File: src/rtl/rf_arb_pkg.sv
// Shared types and constants for the register-file write arbiter.
// The optional round-robin mode is selected with RF_ARB_ROUND_ROBIN_EN.
package rf_arb_pkg;

    typedef logic [3:0] reg_addr_t;

    // R15 is the program counter; writes to it are accepted and then dropped.
    localparam reg_addr_t PC_REG = 4'd15;

    typedef enum logic {
        REQ_ALU = 1'b0,
        REQ_MEM = 1'b1
    } req_t;

    typedef enum logic {
        RUN   = 1'b0,
        DRAIN = 1'b1
    } arb_state_t;

endpackage

File: src/rtl/rf_write_arbiter_if.sv
// Bundle of the writeback requesters, decode reservation/check ports and the
// register-file write drive. Macro RF_ARB_ROUND_ROBIN_EN does not change it.
interface rf_write_arbiter_if #(
    parameter int N = 32
);

    // Handshake: a transfer happens in a cycle where valid and ready are both 1.
    // The requester holds valid/addr/data stable until then; ready is
    // combinational and never depends on a transfer having already happened.
    logic                   alu_valid;
    logic                   alu_ready;
    rf_arb_pkg::reg_addr_t  alu_addr;
    logic [N-1:0]           alu_data;

    logic                   mem_valid;
    logic                   mem_ready;
    rf_arb_pkg::reg_addr_t  mem_addr;
    logic [N-1:0]           mem_data;

    logic                   rsv_valid;
    rf_arb_pkg::reg_addr_t  rsv_addr;
    rf_arb_pkg::reg_addr_t  chk_a1;
    rf_arb_pkg::reg_addr_t  chk_a2;
    logic                   stall;
    logic                   flush;

    logic                   we3;
    rf_arb_pkg::reg_addr_t  a3;
    logic [N-1:0]           wd3;
    logic                   err_r15;

    rf_arb_pkg::arb_state_t state_dbg;
    logic [14:0]            pending_dbg;

    modport master (
        output alu_valid, alu_addr, alu_data,
        output mem_valid, mem_addr, mem_data,
        output rsv_valid, rsv_addr, chk_a1, chk_a2, flush,
        input  alu_ready, mem_ready, stall,
        input  we3, a3, wd3, err_r15, state_dbg, pending_dbg
    );

    modport slave (
        input  alu_valid, alu_addr, alu_data,
        input  mem_valid, mem_addr, mem_data,
        input  rsv_valid, rsv_addr, chk_a1, chk_a2, flush,
        output alu_ready, mem_ready, stall,
        output we3, a3, wd3, err_r15, state_dbg, pending_dbg
    );

endinterface

File: src/rtl/rf_scoreboard.sv
// Pending-write scoreboard: decode reservations set bits, register-file
// writes clear them, and a source hit on a pending bit raises stall.
module rf_scoreboard
    import rf_arb_pkg::*;
(
    input  logic        clk,
    input  logic        rst,
    input  logic        rsv_en,
    input  reg_addr_t   rsv_addr,
    input  logic        clr_en,
    input  reg_addr_t   clr_addr,
    input  logic        clear_all,
    input  reg_addr_t   chk_a1,
    input  reg_addr_t   chk_a2,
    output logic        stall,
    output logic [14:0] pending
);

    logic [14:0] set_mask;
    logic [14:0] clr_mask;
    logic [15:0] pend16;

    assign set_mask = (rsv_en && rsv_addr != PC_REG) ? (15'd1 << rsv_addr) : 15'd0;
    assign clr_mask = (clr_en && clr_addr != PC_REG) ? (15'd1 << clr_addr) : 15'd0;

    // A reservation landing on the same edge as the retiring write keeps the bit.
    always_ff @(posedge clk or posedge rst) begin
        if (rst) begin
            pending <= '0;
        end else if (clear_all) begin
            pending <= '0;
        end else begin
            pending <= (pending & ~clr_mask) | set_mask;
        end
    end

    // Bit 15 is tied low so R15 can never stall decode.
    assign pend16 = {1'b0, pending};
    assign stall  = pend16[chk_a1] | pend16[chk_a2];

endmodule

File: src/rtl/rf_write_arbiter.sv
// Arbitrates ALU and load writebacks onto one register-file write port and
// tracks pending destinations. Define RF_ARB_ROUND_ROBIN_EN for alternating contention grants.
module rf_write_arbiter
    import rf_arb_pkg::*;
#(
    parameter int N = 32
) (
    input logic              clk,
    input logic              rst,
    rf_write_arbiter_if.slave bus
);

    arb_state_t   state, state_nx;
    req_t         prefer, winner;
    logic         contended, open, xfer, drain_done;
    logic         alu_rdy, mem_rdy;
    reg_addr_t    win_addr;
    logic [N-1:0] win_data;
    logic         we3_q, err_q;
    reg_addr_t    a3_q;
    logic [N-1:0] wd3_q;
    logic         stall_w;
    logic [14:0]  pending_w;

    assign contended = bus.alu_valid & bus.mem_valid;

`ifdef RF_ARB_ROUND_ROBIN_EN
    logic rr_ptr;

    always_ff @(posedge clk or posedge rst) begin
        if (rst) begin
            rr_ptr <= 1'b0;
        end else if (xfer && contended) begin
            rr_ptr <= ~rr_ptr;
        end
    end

    assign prefer = rr_ptr ? REQ_MEM : REQ_ALU;
`else
    assign prefer = REQ_MEM;
`endif

    always_comb begin
        winner = REQ_ALU;
        if (contended) begin
            winner = prefer;
        end else if (bus.mem_valid) begin
            winner = REQ_MEM;
        end
    end

    // Requesters are shut out while draining and while reset is held.
    assign open    = (state == RUN) && !rst;
    assign alu_rdy = open && bus.alu_valid && (winner == REQ_ALU);
    assign mem_rdy = open && bus.mem_valid && (winner == REQ_MEM);
    assign xfer    = alu_rdy | mem_rdy;

    assign win_addr = mem_rdy ? bus.mem_addr : bus.alu_addr;
    assign win_data = mem_rdy ? bus.mem_data : bus.alu_data;

    always_ff @(posedge clk or posedge rst) begin
        if (rst) begin
            state <= RUN;
        end else begin
            state <= state_nx;
        end
    end

    always_comb begin
        state_nx   = state;
        drain_done = 1'b0;
        case (state)
            RUN: begin
                if (bus.flush) begin
                    state_nx = DRAIN;
                end
            end
            DRAIN: begin
                if (!we3_q) begin
                    state_nx   = RUN;
                    drain_done = 1'b1;
                end
            end
            default: state_nx = RUN;
        endcase
    end

    always_ff @(posedge clk or posedge rst) begin
        if (rst) begin
            we3_q <= 1'b0;
            err_q <= 1'b0;
            a3_q  <= '0;
            wd3_q <= '0;
        end else begin
            we3_q <= xfer && (win_addr != PC_REG);
            err_q <= xfer && (win_addr == PC_REG);
            if (xfer && win_addr != PC_REG) begin
                a3_q  <= win_addr;
                wd3_q <= win_data;
            end
        end
    end

    rf_scoreboard u_scoreboard (
        .clk       (clk),
        .rst       (rst),
        .rsv_en    (bus.rsv_valid && state == RUN),
        .rsv_addr  (bus.rsv_addr),
        .clr_en    (we3_q),
        .clr_addr  (a3_q),
        .clear_all (drain_done),
        .chk_a1    (bus.chk_a1),
        .chk_a2    (bus.chk_a2),
        .stall     (stall_w),
        .pending   (pending_w)
    );

    assign bus.alu_ready   = alu_rdy;
    assign bus.mem_ready   = mem_rdy;
    assign bus.we3         = we3_q;
    assign bus.a3          = a3_q;
    assign bus.wd3         = wd3_q;
    assign bus.err_r15     = err_q;
    assign bus.stall       = stall_w;
    assign bus.state_dbg   = state;
    assign bus.pending_dbg = pending_w;

endmodule

File: src/flat_wrapper.sv
// flat-port wrapper written by rule: the top's interface ports become plain ports
module rf_write_arbiter_flat import rf_arb_pkg::*;
#(
    parameter int N = 32
)
  (clk, rst, bus_alu_valid, bus_alu_addr, bus_alu_data, bus_mem_valid, bus_mem_addr, bus_mem_data, bus_rsv_valid, bus_rsv_addr, bus_chk_a1, bus_chk_a2, bus_flush, bus_alu_ready, bus_mem_ready, bus_stall, bus_we3, bus_a3, bus_wd3, bus_err_r15, bus_state_dbg, bus_pending_dbg);
  rf_write_arbiter_if #(.N(N)) bus_i ();
  input logic clk;
  input logic rst;
  input wire logic [$bits(bus_i.alu_valid)-1:0] bus_alu_valid;
  input wire logic [$bits(bus_i.alu_addr)-1:0] bus_alu_addr;
  input wire logic [$bits(bus_i.alu_data)-1:0] bus_alu_data;
  input wire logic [$bits(bus_i.mem_valid)-1:0] bus_mem_valid;
  input wire logic [$bits(bus_i.mem_addr)-1:0] bus_mem_addr;
  input wire logic [$bits(bus_i.mem_data)-1:0] bus_mem_data;
  input wire logic [$bits(bus_i.rsv_valid)-1:0] bus_rsv_valid;
  input wire logic [$bits(bus_i.rsv_addr)-1:0] bus_rsv_addr;
  input wire logic [$bits(bus_i.chk_a1)-1:0] bus_chk_a1;
  input wire logic [$bits(bus_i.chk_a2)-1:0] bus_chk_a2;
  input wire logic [$bits(bus_i.flush)-1:0] bus_flush;
  output wire logic [$bits(bus_i.alu_ready)-1:0] bus_alu_ready;
  output wire logic [$bits(bus_i.mem_ready)-1:0] bus_mem_ready;
  output wire logic [$bits(bus_i.stall)-1:0] bus_stall;
  output wire logic [$bits(bus_i.we3)-1:0] bus_we3;
  output wire logic [$bits(bus_i.a3)-1:0] bus_a3;
  output wire logic [$bits(bus_i.wd3)-1:0] bus_wd3;
  output wire logic [$bits(bus_i.err_r15)-1:0] bus_err_r15;
  output wire logic [$bits(bus_i.state_dbg)-1:0] bus_state_dbg;
  output wire logic [$bits(bus_i.pending_dbg)-1:0] bus_pending_dbg;
  assign bus_i.alu_valid = bus_alu_valid;
  assign bus_i.alu_addr = bus_alu_addr;
  assign bus_i.alu_data = bus_alu_data;
  assign bus_i.mem_valid = bus_mem_valid;
  assign bus_i.mem_addr = bus_mem_addr;
  assign bus_i.mem_data = bus_mem_data;
  assign bus_i.rsv_valid = bus_rsv_valid;
  assign bus_i.rsv_addr = bus_rsv_addr;
  assign bus_i.chk_a1 = bus_chk_a1;
  assign bus_i.chk_a2 = bus_chk_a2;
  assign bus_i.flush = bus_flush;
  assign bus_alu_ready = bus_i.alu_ready;
  assign bus_mem_ready = bus_i.mem_ready;
  assign bus_stall = bus_i.stall;
  assign bus_we3 = bus_i.we3;
  assign bus_a3 = bus_i.a3;
  assign bus_wd3 = bus_i.wd3;
  assign bus_err_r15 = bus_i.err_r15;
  assign bus_state_dbg = bus_i.state_dbg;
  assign bus_pending_dbg = bus_i.pending_dbg;
  rf_write_arbiter #(.N(N)) u_core (.clk(clk), .rst(rst), .bus(bus_i));
endmodule
File: config.mk
export PLATFORM = asap7
export DESIGN_NAME = rf_write_arbiter_flat
export DESIGN_NICKNAME = d
export VERILOG_FILES = /design/src/rtl/rf_arb_pkg.sv /design/src/rtl/rf_write_arbiter_if.sv /design/src/rtl/rf_scoreboard.sv /design/src/rtl/rf_write_arbiter.sv /design/src/flat_wrapper.sv
export SDC_FILE = /design/constraint.sdc
export NUM_CORES = 1
export LEC_CHECK = 0
export ABC_AREA = 0
export ABC_CLOCK_PERIOD_IN_PS = 210
export BUFFER_PORTS_ARGS = -buffer_cell BUFx2_ASAP7_75t_R
export CAP_MARGIN = 20
export CORE_AREA = 1 1 11.1 11.3
export CORNER = BC
export CTS_CLUSTER_DIAMETER = 20
export DETAILED_ROUTE_END_ITERATION = 10
export DIE_AREA = 0 0 12.1 12.3
export PLACE_DENSITY = 0.93
export RECOVER_POWER = 100
export SLEW_MARGIN = 20
export SYNTH_ARGS = -nofsm -noshare
export SYNTH_HDL_FRONTEND = slang
export SYNTH_SLANG_ARGS = --single-unit
File: constraint.sdc
# times in ps, capacitances in fF
create_clock -name clk -period 210 [get_ports clk]
set_input_delay 0 -clock clk [delete_from_list [all_inputs] [get_ports clk]]
set_output_delay 0 -clock clk [all_outputs]
set_load 2 [all_outputs]
; Yosys cells after proc, flatten, opt, wreduce, memory -nomap -nowiden
; Cells that the tools add are included.
[word_totals]
regBits = 54
inputBits = 90
out_inout_bits = 57
word_cells = 49
[classes]
order_cmp = 2
eq_ne = 4
shifts = 2
n_mux = 16
bitwise_logic = 8
reduce_logical = 11
[op_table]
columns = op, count
row1 = 2-to-1 mux 15 bit, 3
row2 = 2-to-1 mux 32 bit, 1
row3 = << shifter 1 x 4 -> 15 bit (first input constant), 2
row4 = AND 15 bit, 1
row5 = inverter 15 bit, 1
row6 = OR 15 bit, 1
row7 = != test 4 bit (second input constant), 3
row8 = logical AND 1 bit, 10
row9 = less-than comparator 4 x 5 -> 1 bit (second input constant), 2
row10 = binary-select mux 1 bit (select 4 bit), 2
row11 = 2-to-1 mux 1 bit, 8
row12 = equality test 4 bit (second input constant), 1
row13 = 2-to-1 mux 4 bit, 1
row14 = inverter 1 bit, 2
row15 = OR 1 bit, 2
row16 = one-hot mux 1 bit (2 select lines), 1
row17 = AND 1 bit, 1
row18 = logical NOT 1 bit, 1

; Longest topological paths before layout
; Gate-level depths: netlist of run 1.
[logic_depth]
word_depth = 7
ltp_mapped = 7
mapped_depth_nobuf = 6

; Hierarchy
; A second synthesis of run 1 with hierarchy kept.
[unflattened]
cells_unflattened = 427
hier_area_um2 = 58.874
[modules_own_cells]
columns = module, n_inst, cells_per_inst, area_per_inst_um2, seq_area_each_um2
row1 = rf_write_arbiter, 1, 270, 40.853, 14.784
row2 = rf_scoreboard, 1, 157, 18.021, 5.686

; Worst setup path before layout of run 1
; Ideal clock, no wire load.
[synth_timing]
kind = reg-to-reg
start = register u_core.state, in the netlist u_core.bus.state_dbg
end = register u_core.wd3_q[18], in the netlist u_core.bus.wd3[18]
setup_ps = 14.6
arrival_time_ps = 178.2
t_required_ps = 195.4
path_slack_ps = 17.2
stages_incl_launch_ff = 8
path_buffers = 1
period_less_slack_ps = 192.8
path_cell_list = DFFASRHQNx1 -> INVx3 -> OR3x1 -> INVx2 -> BUFx3 -> AND2x2 -> AO21x1 -> OA21x2
[synth_between]
elab_chain_cells = 7
elab_cells_between_ends = 11
cone_classes = eq/ne (1) / mux (2) / bitwise (2) / reduce/logical (6)
[synth_lines]
columns = element, line_no
row1 = start: declaration, rf_write_arbiter.sv:13  ; arb_state_t state, state_nx;
row2 = start signal: assignment, rf_write_arbiter.sv:65  ; state <= state_nx;
row3 = inverter 1 bit *, rf_write_arbiter.sv:53  ; assign open = (state == RUN) && !rst;
row4 = logical AND 1 bit *, rf_write_arbiter.sv:53
row5 = logical AND 1 bit (2 in a row), rf_write_arbiter.sv:55  ; assign mem_rdy = open && bus.mem_valid && (winner == REQ_MEM);
row6 = 2-to-1 mux 4 bit, rf_write_arbiter.sv:58  ; assign win_addr = mem_rdy ? bus.mem_addr : bus.alu_addr;
row7 = != test 4 bit, rf_write_arbiter.sv:97  ; if (xfer && win_addr != PC_REG) begin
row8 = logical AND 1 bit, rf_write_arbiter.sv:97
row9 = end signal: assignment, rf_write_arbiter.sv:99  ; wd3_q <= win_data;
row10 = end: declaration, rf_write_arbiter.sv:21  ; logic [N-1:0] wd3_q;
; Mark *: on every way between the ends. The rest lies on a longest branch, timed or not.
; A chain may end at the register's enable or synchronous reset.

; Final worst setup path of run 1
[layout_timing]
start = input port rst
end = register u_core.a3_q[1], in the netlist u_core.bus.a3[1]
[layout_between]
elab_chain_cells = 7
elab_cells_between_ends = 10
cone_classes = eq/ne (1) / mux (1) / bitwise (1) / reduce/logical (7)
[layout_lines]
columns = element, line_no
row1 = start: declaration, flat_wrapper.sv:9  ; input logic rst;
row2 = logical NOT 1 bit *, rf_write_arbiter.sv:53
row3 = logical AND 1 bit *, rf_write_arbiter.sv:53
row4 = logical AND 1 bit (2 in a row), rf_write_arbiter.sv:55
row5 = 2-to-1 mux 4 bit, rf_write_arbiter.sv:58
row6 = != test 4 bit, rf_write_arbiter.sv:97
row7 = logical AND 1 bit, rf_write_arbiter.sv:97
row8 = end signal: assignment, rf_write_arbiter.sv:98  ; a3_q <= win_addr;
row9 = end: declaration, rf_write_arbiter.sv:20  ; reg_addr_t a3_q;
; Marks and branches as above.

==> metrics.txt, run 1 <==
run status finished, violations left; failing checks negative setup slack; WP data arrival 251 ps; port bufs about 150; Initial DRC Count 90; Yosys top cell area share 40.5%; leakage ~40 nW; f_max 4.55 GHz; CTS buffer count 5; final-report setup violation count 2; CTS tree built; Slew @ Worst Pin ~200 ps; dominant cell type by area after synthesis DFFASRHQNx1; most common cell in the netlist INVx1; crit path buf inv count 7; Mapped Area 50.5 um2; clock network fraction of total power 9.1%; largest net degree at the start of global routing 57; Inserted Diodes 0; DRC errors left 0; slowest stage delay, CP roughly 70 ps; NumNets Final 819; RSZ-0062 raised after global routing yes; Clock Sinks 54; Flop pwr share 36.9%; Clock transition at path regs 34 ps; crit share post-route 105%; DR WL/cell around 2.1 um; overall routing resource usage around 14%; Primary FF master, synth DFFASRHQNx1; CP Capture Type register; CTS max path bufs 2; fin area 74.6 um2; sw power around 800 uW; peak supply drop 7.97 mV; Worst Setup Start Kind input port; FF+latch count, synth 54; Clock Skew 3.61 ps; DP HPWL 972 um; Overall Power slightly below 2 mW; Power Dens Cells 26400 nW/um2; CP Cell Sequence BUFx2, BUFx2, BUFx2, INVx1, BUFx2, OA211x2, AO32x1, BUFx2, INVx1; layout cell share with drive strength beyond 1 54.7%; cell row count 37; Die Y 12.3 um; Setup WS post-layout -10.0 ps; CP required 241 ps; Core ar. between 100 and 150 um2; max_cap viols 0; Slew HR between 30% and 40%; Initial Util 50.4%; Placer Congestion about 0.57; Cell Int Power 1.17 mW; Setup CP Type input port to register; Total Wirelength 1.68 mm; htree depth 2; combinational share of power between 50 and 60%; worst min-delay path class input port to register; Cells after Synth 409; Overflow after GRT 0; detailed-route vias per instance roughly 6.6; Root Driver BUFx2; count of distinct cell types in the synthesized netlist 26; CP max FO 56; DR vias around 5300; first-pass iteration count of the detailed router 4; Slowest-stage cell, CP OA211x2; final hold vios 0; Synth area leaders DFFASRHQNx1 (41%), OA21x2 (9.3%), NAND2x1 (9.0%), AND2x2 (8.1%), AO21x1 (6.2%); commonest cells in the netlist INVx1 (70), DFFASRHQNx1 (54), NAND2x1 (52); sequential share of the synthesized area 40.5%; FFs w/ async S/R, synth 100%; hold slack 0.724 ps; first-pass GRT wire length 2.55 mm; Worst-Skew Late Latency 43 ps; mean post-synth cell area 0.124 um2; IO Pins 147; P&R area growth vs syn 47.6%; vias in the first global route 5223; Slew Viols, Final 0; minimum clock period after layout 220 ps; family with the most delay on the worst path buffers and inverters; DIE AREA 149 um2; die width 12.1 um; Placed Area between 60 and 70 um2; post-route ant nets 0; crit-path most repeated cell BUFx2; Sw Ratio 40.6%; Yosys Warn Count 1
## cell usage in the layout (no fill, tap or decap)
master,n
BUFx3,5
AND3x1,10
INVx2,2
BUFx12f,1
BUFx6f,2
AO22x1,1
BUFx2,280
OAI21x1,1
NOR2x1,5
AND2x2,47
OR3x2,1
AO32x1,12
AO221x1,1
NAND2x1,52
INVx3,2
DFFASRHQNx1,54
BUFx8,1
OR2x2,1
BUFx4f,1
AND4x1,9
OR4x1,3
OA21x2,46
AOI21x1,5
AO211x2,1
AO21x1,36
INVx1,71
OR5x1,9
OA211x2,9
OR3x1,7
TIEHIx1,54
## area by class of cell
class | instances | area [um2]
Timing Repair Buffer | 284 | 21.2
Clock inverter | 1 | 0.0729
Tap cell | 74 | 2.16
Inverter | 74 | 3.30
Fill cell | 405 | 25.7
Tie cell | 54 | 2.36
Multi-Input combinational cell | 256 | 24.6
Clock buffer | 6 | 0.539
Sequential cell | 54 | 20.5
## cells by family (layout without fill, tap and decap cells)
logic type	Yosys count	count (layout)	synth area share, %
other cells	1	54	0.0866
simple gates	144	144	25.8
compound gates	112	112	22.8
buf+inv	98	365	10.8
flops	54	54	40.5
## routing by layer
| layer | vias up | part of all wire (%) | GRT usage [%] | wire (um) |
|---|---|---|---|---|
| M1 | 1930 | - | - | - |
| M4 | 131 | 14 | 5.34 | 232 |
| M5 | 0 | 7.2 | 5.09 | 121 |
| M2 | 2698 | 26 | 22.8 | 430 |
| M3 | 565 | 53 | 32.1 | 897 |
| M6 | 0 | 0 | 0 | 0 |
| M7 | - | 0 | 0 | 0 |
## through the flow
stage	worst slack (ps)	utilization [%]	cells	setup TNS, ps
global route	-2.34	74.4	803	-2.90
detailed placement	19.0	64.1	666	0
floorplan	17.1	-	462	0
global placement	21.5	64.1	666	0
CTS	0.104	73.9	799	0
finish	-10.0	74.4	803	-18.3
## worst reg2reg max path: cells and delay by family, from the launching register on
kind,cells,stage delay [ps]
DFF,1,54
AOI/OAI and AO/OA,2,46
buffers and inverters,2,41
and+or+nand+nor,2,56
## sequential cells by signal (all words and copies together) (netlist names)
register / count
u_core.bus.state_dbg: 1
u_core.bus.we3: 1
u_core.u_scoreboard.pending: 15
u_core.bus.wd3: 32
u_core.bus.a3: 4
u_core.bus.err_r15: 1
## worst paths after layout
path,start,endpoint,slack [ps],cells past startpoint
worst max register to register,u_core.bus.state_dbg,u_core.bus.wd3[19],2,6
worst max-delay path,rst,u_core.bus.a3[1],-10,9
worst min-delay path,bus_rsv_addr[1],u_core.u_scoreboard.pending[3],0.7,4
min in group asynchronous,rst,u_core.bus.wd3[22],32,5
worst min register to register,u_core.bus.wd3[29],u_core.bus.wd3[29],50,2
max in group asynchronous,rst,u_core.bus.wd3[16],124,5
## power by group through the flow
stage / Combinational (mW) / Clock, mW / Sequential [mW]
2_1_floorplan: 0.718 / 0 / 0.673
3_3_place_gp: 0.906 / 0 / 0.720
3_5_place_dp: 0.920 / 0 / 0.721
4_1_cts: 1.01 / 0.176 / 0.711
6_report: 1.06 / 0.180 / 0.727
5_1_grt: 1.10 / 0.187 / 0.732
## repair_timing
action                                  in CTS  in global routing
endpoints found under the setup margin       1                 33
hold buffers                               125                  3
gates resized for setup                      1                  6
pin swaps                                    1                  9
setup buffers                                1                  1
endpoints found under the hold margin      106                  2
(Power assumes the default switching activity.)
==> run 2, diff against run 1 <==
--- a/config.mk
+++ b/config.mk
@@ -7,14 +7,16 @@
 export LEC_CHECK = 0
 export ABC_AREA = 0
 export ABC_CLOCK_PERIOD_IN_PS = 210
-export BUFFER_PORTS_ARGS = -buffer_cell BUFx2_ASAP7_75t_R
+export BUFFER_PORTS_ARGS = -buffer_cell BUFx3_ASAP7_75t_R
 export CAP_MARGIN = 20
-export CORE_AREA = 1 1 11.1 11.3
+export CELL_PAD_IN_SITES_DETAIL_PLACEMENT = 0
+export CELL_PAD_IN_SITES_GLOBAL_PLACEMENT = 1
+export CORE_AREA = 1 1 15.1 15.3
 export CORNER = BC
 export CTS_CLUSTER_DIAMETER = 20
 export DETAILED_ROUTE_END_ITERATION = 10
-export DIE_AREA = 0 0 12.1 12.3
-export PLACE_DENSITY = 0.93
+export DIE_AREA = 0 0 16.1 16.3
+export PLACE_DENSITY = 0.71
 export RECOVER_POWER = 100
 export SLEW_MARGIN = 20
 export SYNTH_ARGS = -nofsm -noshare
==> run 2 against run 1 <==
Net effect:
- the flow now finishes without violations
- hold slack better by 2.0 ps
- cell count up 3.9%
- sequential share of layout area down 0.90 points
- clock skew down 1.5 ps
- first-iteration DRC count down 5.6%
- global-route usage down 7.1 points
- core utilization down 35 points
- fmax up 6.6%
- setup slack better by 14 ps
- flip-flop and latch count unchanged
- combinational power about the same
- highest routed layer unchanged
==> metrics.txt, run 2 (synthesis results as in run 1) <==
P&R area growth vs syn 52.7%; first-pass GRT wire length 2.21 mm; cell row count 52; die width 16.1 um; final hold vios 0; Slew HR 42.9%; Setup WS post-layout 3.62 ps; leakage around 42 nW; max_cap viols 0; combinational share of power a little over half; Cell Int Power 1.26 mW; htree depth 2; Worst-Skew Late Latency 44 ps; DRC errors left 0; CP Capture Type output port; Overall Power around 2 mW; minimum clock period after layout 206 ps; Sw Ratio 37.4%; M2 Wirelength 513 um; M3 WL post-DR 608 um; Inserted Diodes 0; CP max FO 4; Die Y 16.3 um; DIE AREA 262 um2; Total Wirelength ~1.4 mm; detailed-route vias per instance 5.79; Placed Area 67.5 um2; port bufs 146; CTS buffer count 5; post-route ant nets 0; f_max 4.85 GHz; M4 routed WL 186 um; DR WL/cell 1.64 um; peak supply drop 5.62 mV; Clock Sinks 54; CTS tree built; pre-CTS setup slack 19.5 ps; IO Pins approximately 150; Clock Skew 2.07 ps; RSZ-0062 raised after global routing yes; CTS max path bufs 2; crit share post-route ~98%; top sig layer M5; Worst Setup Start Kind register; NumNets Final just over 800; Power Dens Cells 26000 nW/um2; Initial Util between 20% and 30%; clock network fraction of total power 12.4%; run status finished clean; most common cell after layout, fill and taps aside BUFx2; first-pass iteration count of the detailed router 3; DR vias about 4800; Slew @ Worst Pin approximately 180 ps; Core ar. 197 um2; sw power 752 uW; overall routing resource usage roughly 6.4%; Flop pwr share 34.6%; final-report setup violation count 0; Placer Congestion 0.551; max reg flops 32; Setup CP Type register to output port; commonest cells after routing, fill and taps aside BUFx2 (184), BUFx3 (95), INVx1 (71); layout cell share with drive strength beyond 1 54.7%; vias in the first global route 4769; CP required 210 ps; worst min-delay path class input port to register; WP data arrival 206 ps; largest net degree at the start of global routing 56; Initial DRC Count 85; Root Driver BUFx4; Clock transition at path regs 23 ps; Slew Viols, Final 0; R2R Setup Slk between 5 and 6 ps; fin area 77.1 um2; DP HPWL 1.07 mm; Overflow after GRT 0
## run 2: worst max-delay path, stage by stage, from the launching register on
cell	delay, ps
DFFASRHQNx1	56
NAND2x1	8
OA211x2	26
OA21x2	17
OR4x1	22
AO22x1	19
BUFx3	14
## run 2: metal layers
| metal | GRT usage [%] | vias up |
|---|---|---|
| M6 | 0 | 0 |
| M4 | 3.91 | 56 |
| M3 | 12.1 | 306 |
| M2 | 13.5 | 2539 |
| M1 | - | 1931 |
| M5 | 1.92 | 0 |
| M7 | 0 | - |
## run 2: final cells by class
class / count / area, um2
flip-flops and latches: 54 / 20.5
repair buffers: 284 / 22.4
inverters: 74 / 3.30
clock inverters: 1 / 0.0729
well taps: 104 / 3.03
tie cells: 54 / 2.36
multi-input cells: 256 / 24.5
fillers: 1015 / 120
clock buffers: 7 / 0.977
## run 2: worst paths after layout
| kind | from | cells past startpoint | end |
|---|---|---|---|
| max in group asynchronous | rst | 5 | u_core.bus.wd3[9] |
| max | u_core.u_scoreboard.pending[1] | 6 | bus_stall |
| min reg2reg | u_core.bus.wd3[9] | 2 | u_core.bus.wd3[9] |
| min | bus_mem_data[20] | 5 | u_core.bus.wd3[20] |
| min in group asynchronous | rst | 5 | u_core.bus.wd3[10] |
| max reg2reg | u_core.bus.state_dbg | 8 | u_core.bus.wd3[3] |
## run 2: what timing repair did
action,4_1_cts,5_1_grt
cloned,0,0
hold buffers,128,0
hold endpoints to repair,106,0
endpoints found under the setup margin,1,2
resized for setup,0,3
pin swaps,8,0
setup buffers,0,0
## run 2: power groups by stage
stage / registers [mW] / clock network (mW) / logic, mW
5_1_grt: 0.708 / 0.263 / 1.12
4_1_cts: 0.697 / 0.253 / 1.13
6_report: 0.695 / 0.249 / 1.07
2_1_floorplan: 0.673 / 0 / 0.718
3_3_place_gp: 0.705 / 0 / 1.03
3_5_place_dp: 0.706 / 0 / 1.03
## run 2: metrics by stage
stage	hold WS, ps	utilization (%)	TNS, ps	cells
detailed placement	16.2	34.3	0	698
finish	2.74	39.1	0	834
global route	0.384	39.1	-3.36	834
floorplan	4.45	-	0	462
CTS	1.80	39.5	0	834
global placement	16.4	34.3	0	698
==> run 3, diff against run 2 <==
--- a/config.mk
+++ b/config.mk
@@ -6,7 +6,7 @@
 export NUM_CORES = 1
 export LEC_CHECK = 0
 export ABC_AREA = 0
-export ABC_CLOCK_PERIOD_IN_PS = 210
+export ABC_CLOCK_PERIOD_IN_PS = 200
 export BUFFER_PORTS_ARGS = -buffer_cell BUFx3_ASAP7_75t_R
 export CAP_MARGIN = 20
 export CELL_PAD_IN_SITES_DETAIL_PLACEMENT = 0
==> constraint.sdc (replaced) <==
# times in ps, capacitances in fF
create_clock -name clk -period 200 [get_ports clk]
set_input_delay 0 -clock clk [delete_from_list [all_inputs] [get_ports clk]]
set_output_delay 0 -clock clk [all_outputs]
set_load 2 [all_outputs]
==> run 3 against run 2 <==
Net effect:
- core utilization up 0.34 points
- count of clock-buffer cells in the layout up 1
- critical path type unchanged
- the run now ends with negative setup slack unresolved
- setup slack worse by 8.4 ps
- clock power about the same
- sequential share of layout area down 0.23 points
- die area unchanged
==> metrics.txt, run 3 (synthesis results as in run 1) <==
Setup CP Type register to output port; Die Y 16.3 um; final-report setup violation count 1; CTS max path bufs 2; CTS buffer count 5; filler cell count in the final layout about 1000; Overflow after GRT 0; max reg flops 32; first-pass GRT wire length 2.26 mm; Placed Area 67.9 um2; peak supply drop 5.94 mV; most common cell after layout, fill and taps aside BUFx2; Total Wirelength 1.43 mm; Clock Sinks 54; overall routing resource usage 6.61%; WP data arrival around 200 ps; CTS tree built; pre-CTS setup slack 12.5 ps; post-route ant nets 0; Worst R2R Start u_core.bus.state_dbg; P&R area growth vs syn 54.0%; DRC errors left 0; Inserted Diodes 0; Initial DRC Count 117; Root Driver BUFx4; largest net degree at the start of global routing 56; CP max FO 4; Worst-Skew Late Latency 43 ps; max_cap viols 0; Slew @ Worst Pin about 170 ps; cell row count 52; failing checks negative setup slack; DP HPWL 1.07 mm; Power Dens Cells ~27000 nW/um2; FF/Latch Area ~20 um2; Placer Congestion between 0.5 and 0.6; NumNets Final 827; port bufs between 100 and 150; leakage 43.2 nW; Slew Viols, Final 0; Slew HR between 40% and 50%; min-delay src bus_mem_data[23]; final hold vios 0; DR vias between 4000 and 5000; Core ar. 197 um2; CP required 200 ps; crit share post-route 102%; minimum clock period after layout just over 200 ps; Worst Setup Start Kind register; die width 16.1 um; R2R depth 5; DIE AREA between 200 and 300 um2; commonest cells after routing, fill and taps aside BUFx2 (183), BUFx3 (106), INVx1 (71); hold slack 2.67 ps; multi-input logic area ~25 um2; Worst Hold Path EP u_core.bus.wd3[23]; Clock Skew 2.62 ps; Initial Util 25.6%; R2R Setup Slk 7 ps; IO Pins about 150; Setup WS post-layout -4.81 ps; RSZ-0062 raised after global routing yes; Post-CTS Resized 0; detailed-route vias per instance between 5 and 6; first-pass iteration count of the detailed router 4; Min-Delay Path Depth 5; vias in the first global route 4711; run status finished, violations left; Clock transition at path regs 23 ps; layout cell share with drive strength beyond 1 between 50% and 60%; DR WL/cell 1.70 um; worst min-delay path class input port to register; fin area about 78 um2; reg2reg end u_core.bus.wd3[0]; CP Capture Type output port; htree depth 2; f_max slightly below 5 GHz
run 3: cell types whose count changed in the layout (fill, tap and decap cells not counted):
cell    change
BUFx12      -1
BUFx2       -1
BUFx3      +11
BUFx4f      -2
BUFx6f      +1
BUFx8       +1
INVx3       -1
run 3: timing repair:
action                     4_1_cts  5_1_grt
pin swaps                        8        2
setup endpoints to repair        1        3
hold endpoints to repair       106        0
hold buffers                   129        0
setup buffers                    1        3
run 3: how the worst max path moves through the flow:
stage	depth (start not counted)	endpoint	startpoint	slack [ps]
2_1_floorplan	7	u_core.bus.wd3[18]	u_core.bus.state_dbg	7
3_3_place_gp	6	u_core.bus.a3[0]	u_core.bus.state_dbg	14
3_5_place_dp	6	u_core.bus.a3[0]	u_core.bus.state_dbg	12
4_1_cts	6	bus_stall	u_core.u_scoreboard.pending[1]	-7
5_1_grt	6	bus_stall	u_core.u_scoreboard.pending[1]	-11
6_report	6	bus_stall	u_core.u_scoreboard.pending[1]	-5
run 3: per-stage QoR:
step / util [%] / power (mW) / instances / TNS (ps)
2_1_floorplan: - / 1.46 / 462 / 0
3_3_place_gp: 34.4 / 1.84 / 701 / 0
3_5_place_dp: 34.4 / 1.84 / 701 / 0
4_1_cts: 39.7 / 2.17 / 839 / -6.75
5_1_grt: 39.5 / 2.18 / 842 / -11.5
6_report: 39.5 / 2.10 / 842 / -4.81
run 3: final cells by class:
class,count,area share [%]
Multi-Input combinational cell,256,31.5
Timing Repair Buffer,292,29.7
Sequential cell,54,26.3
Inverter,74,4.23
Tap cell,104,3.90
Tie cell,54,3.04
Clock buffer,8,1.27
run 3: where the power goes:
part	total [mW]	internal [mW]	switching, mW	leakage [nW]
Combinational	1.13	0.596	0.532	36.1
Sequential	0.720	0.593	0.128	6.26
Clock	0.247	0.123	0.124	0.805
run 3: critical path: stages (launching register included):
cell	delay, ps
DFFASRHQNx1	55
NAND2x1	8
OA211x2	26
OA21x2	17
OR4x1	21
AO22x1	19
BUFx3	14
run 3: metal layers:
metal	routed length [um]	GRT usage, %	up-vias
M6	0	0	0
M1	-	-	1947
M4	208	4.28	60
M5	50	1.72	2
M3	653	12.7	341
M7	0	0	-
M2	519	13.7	2501
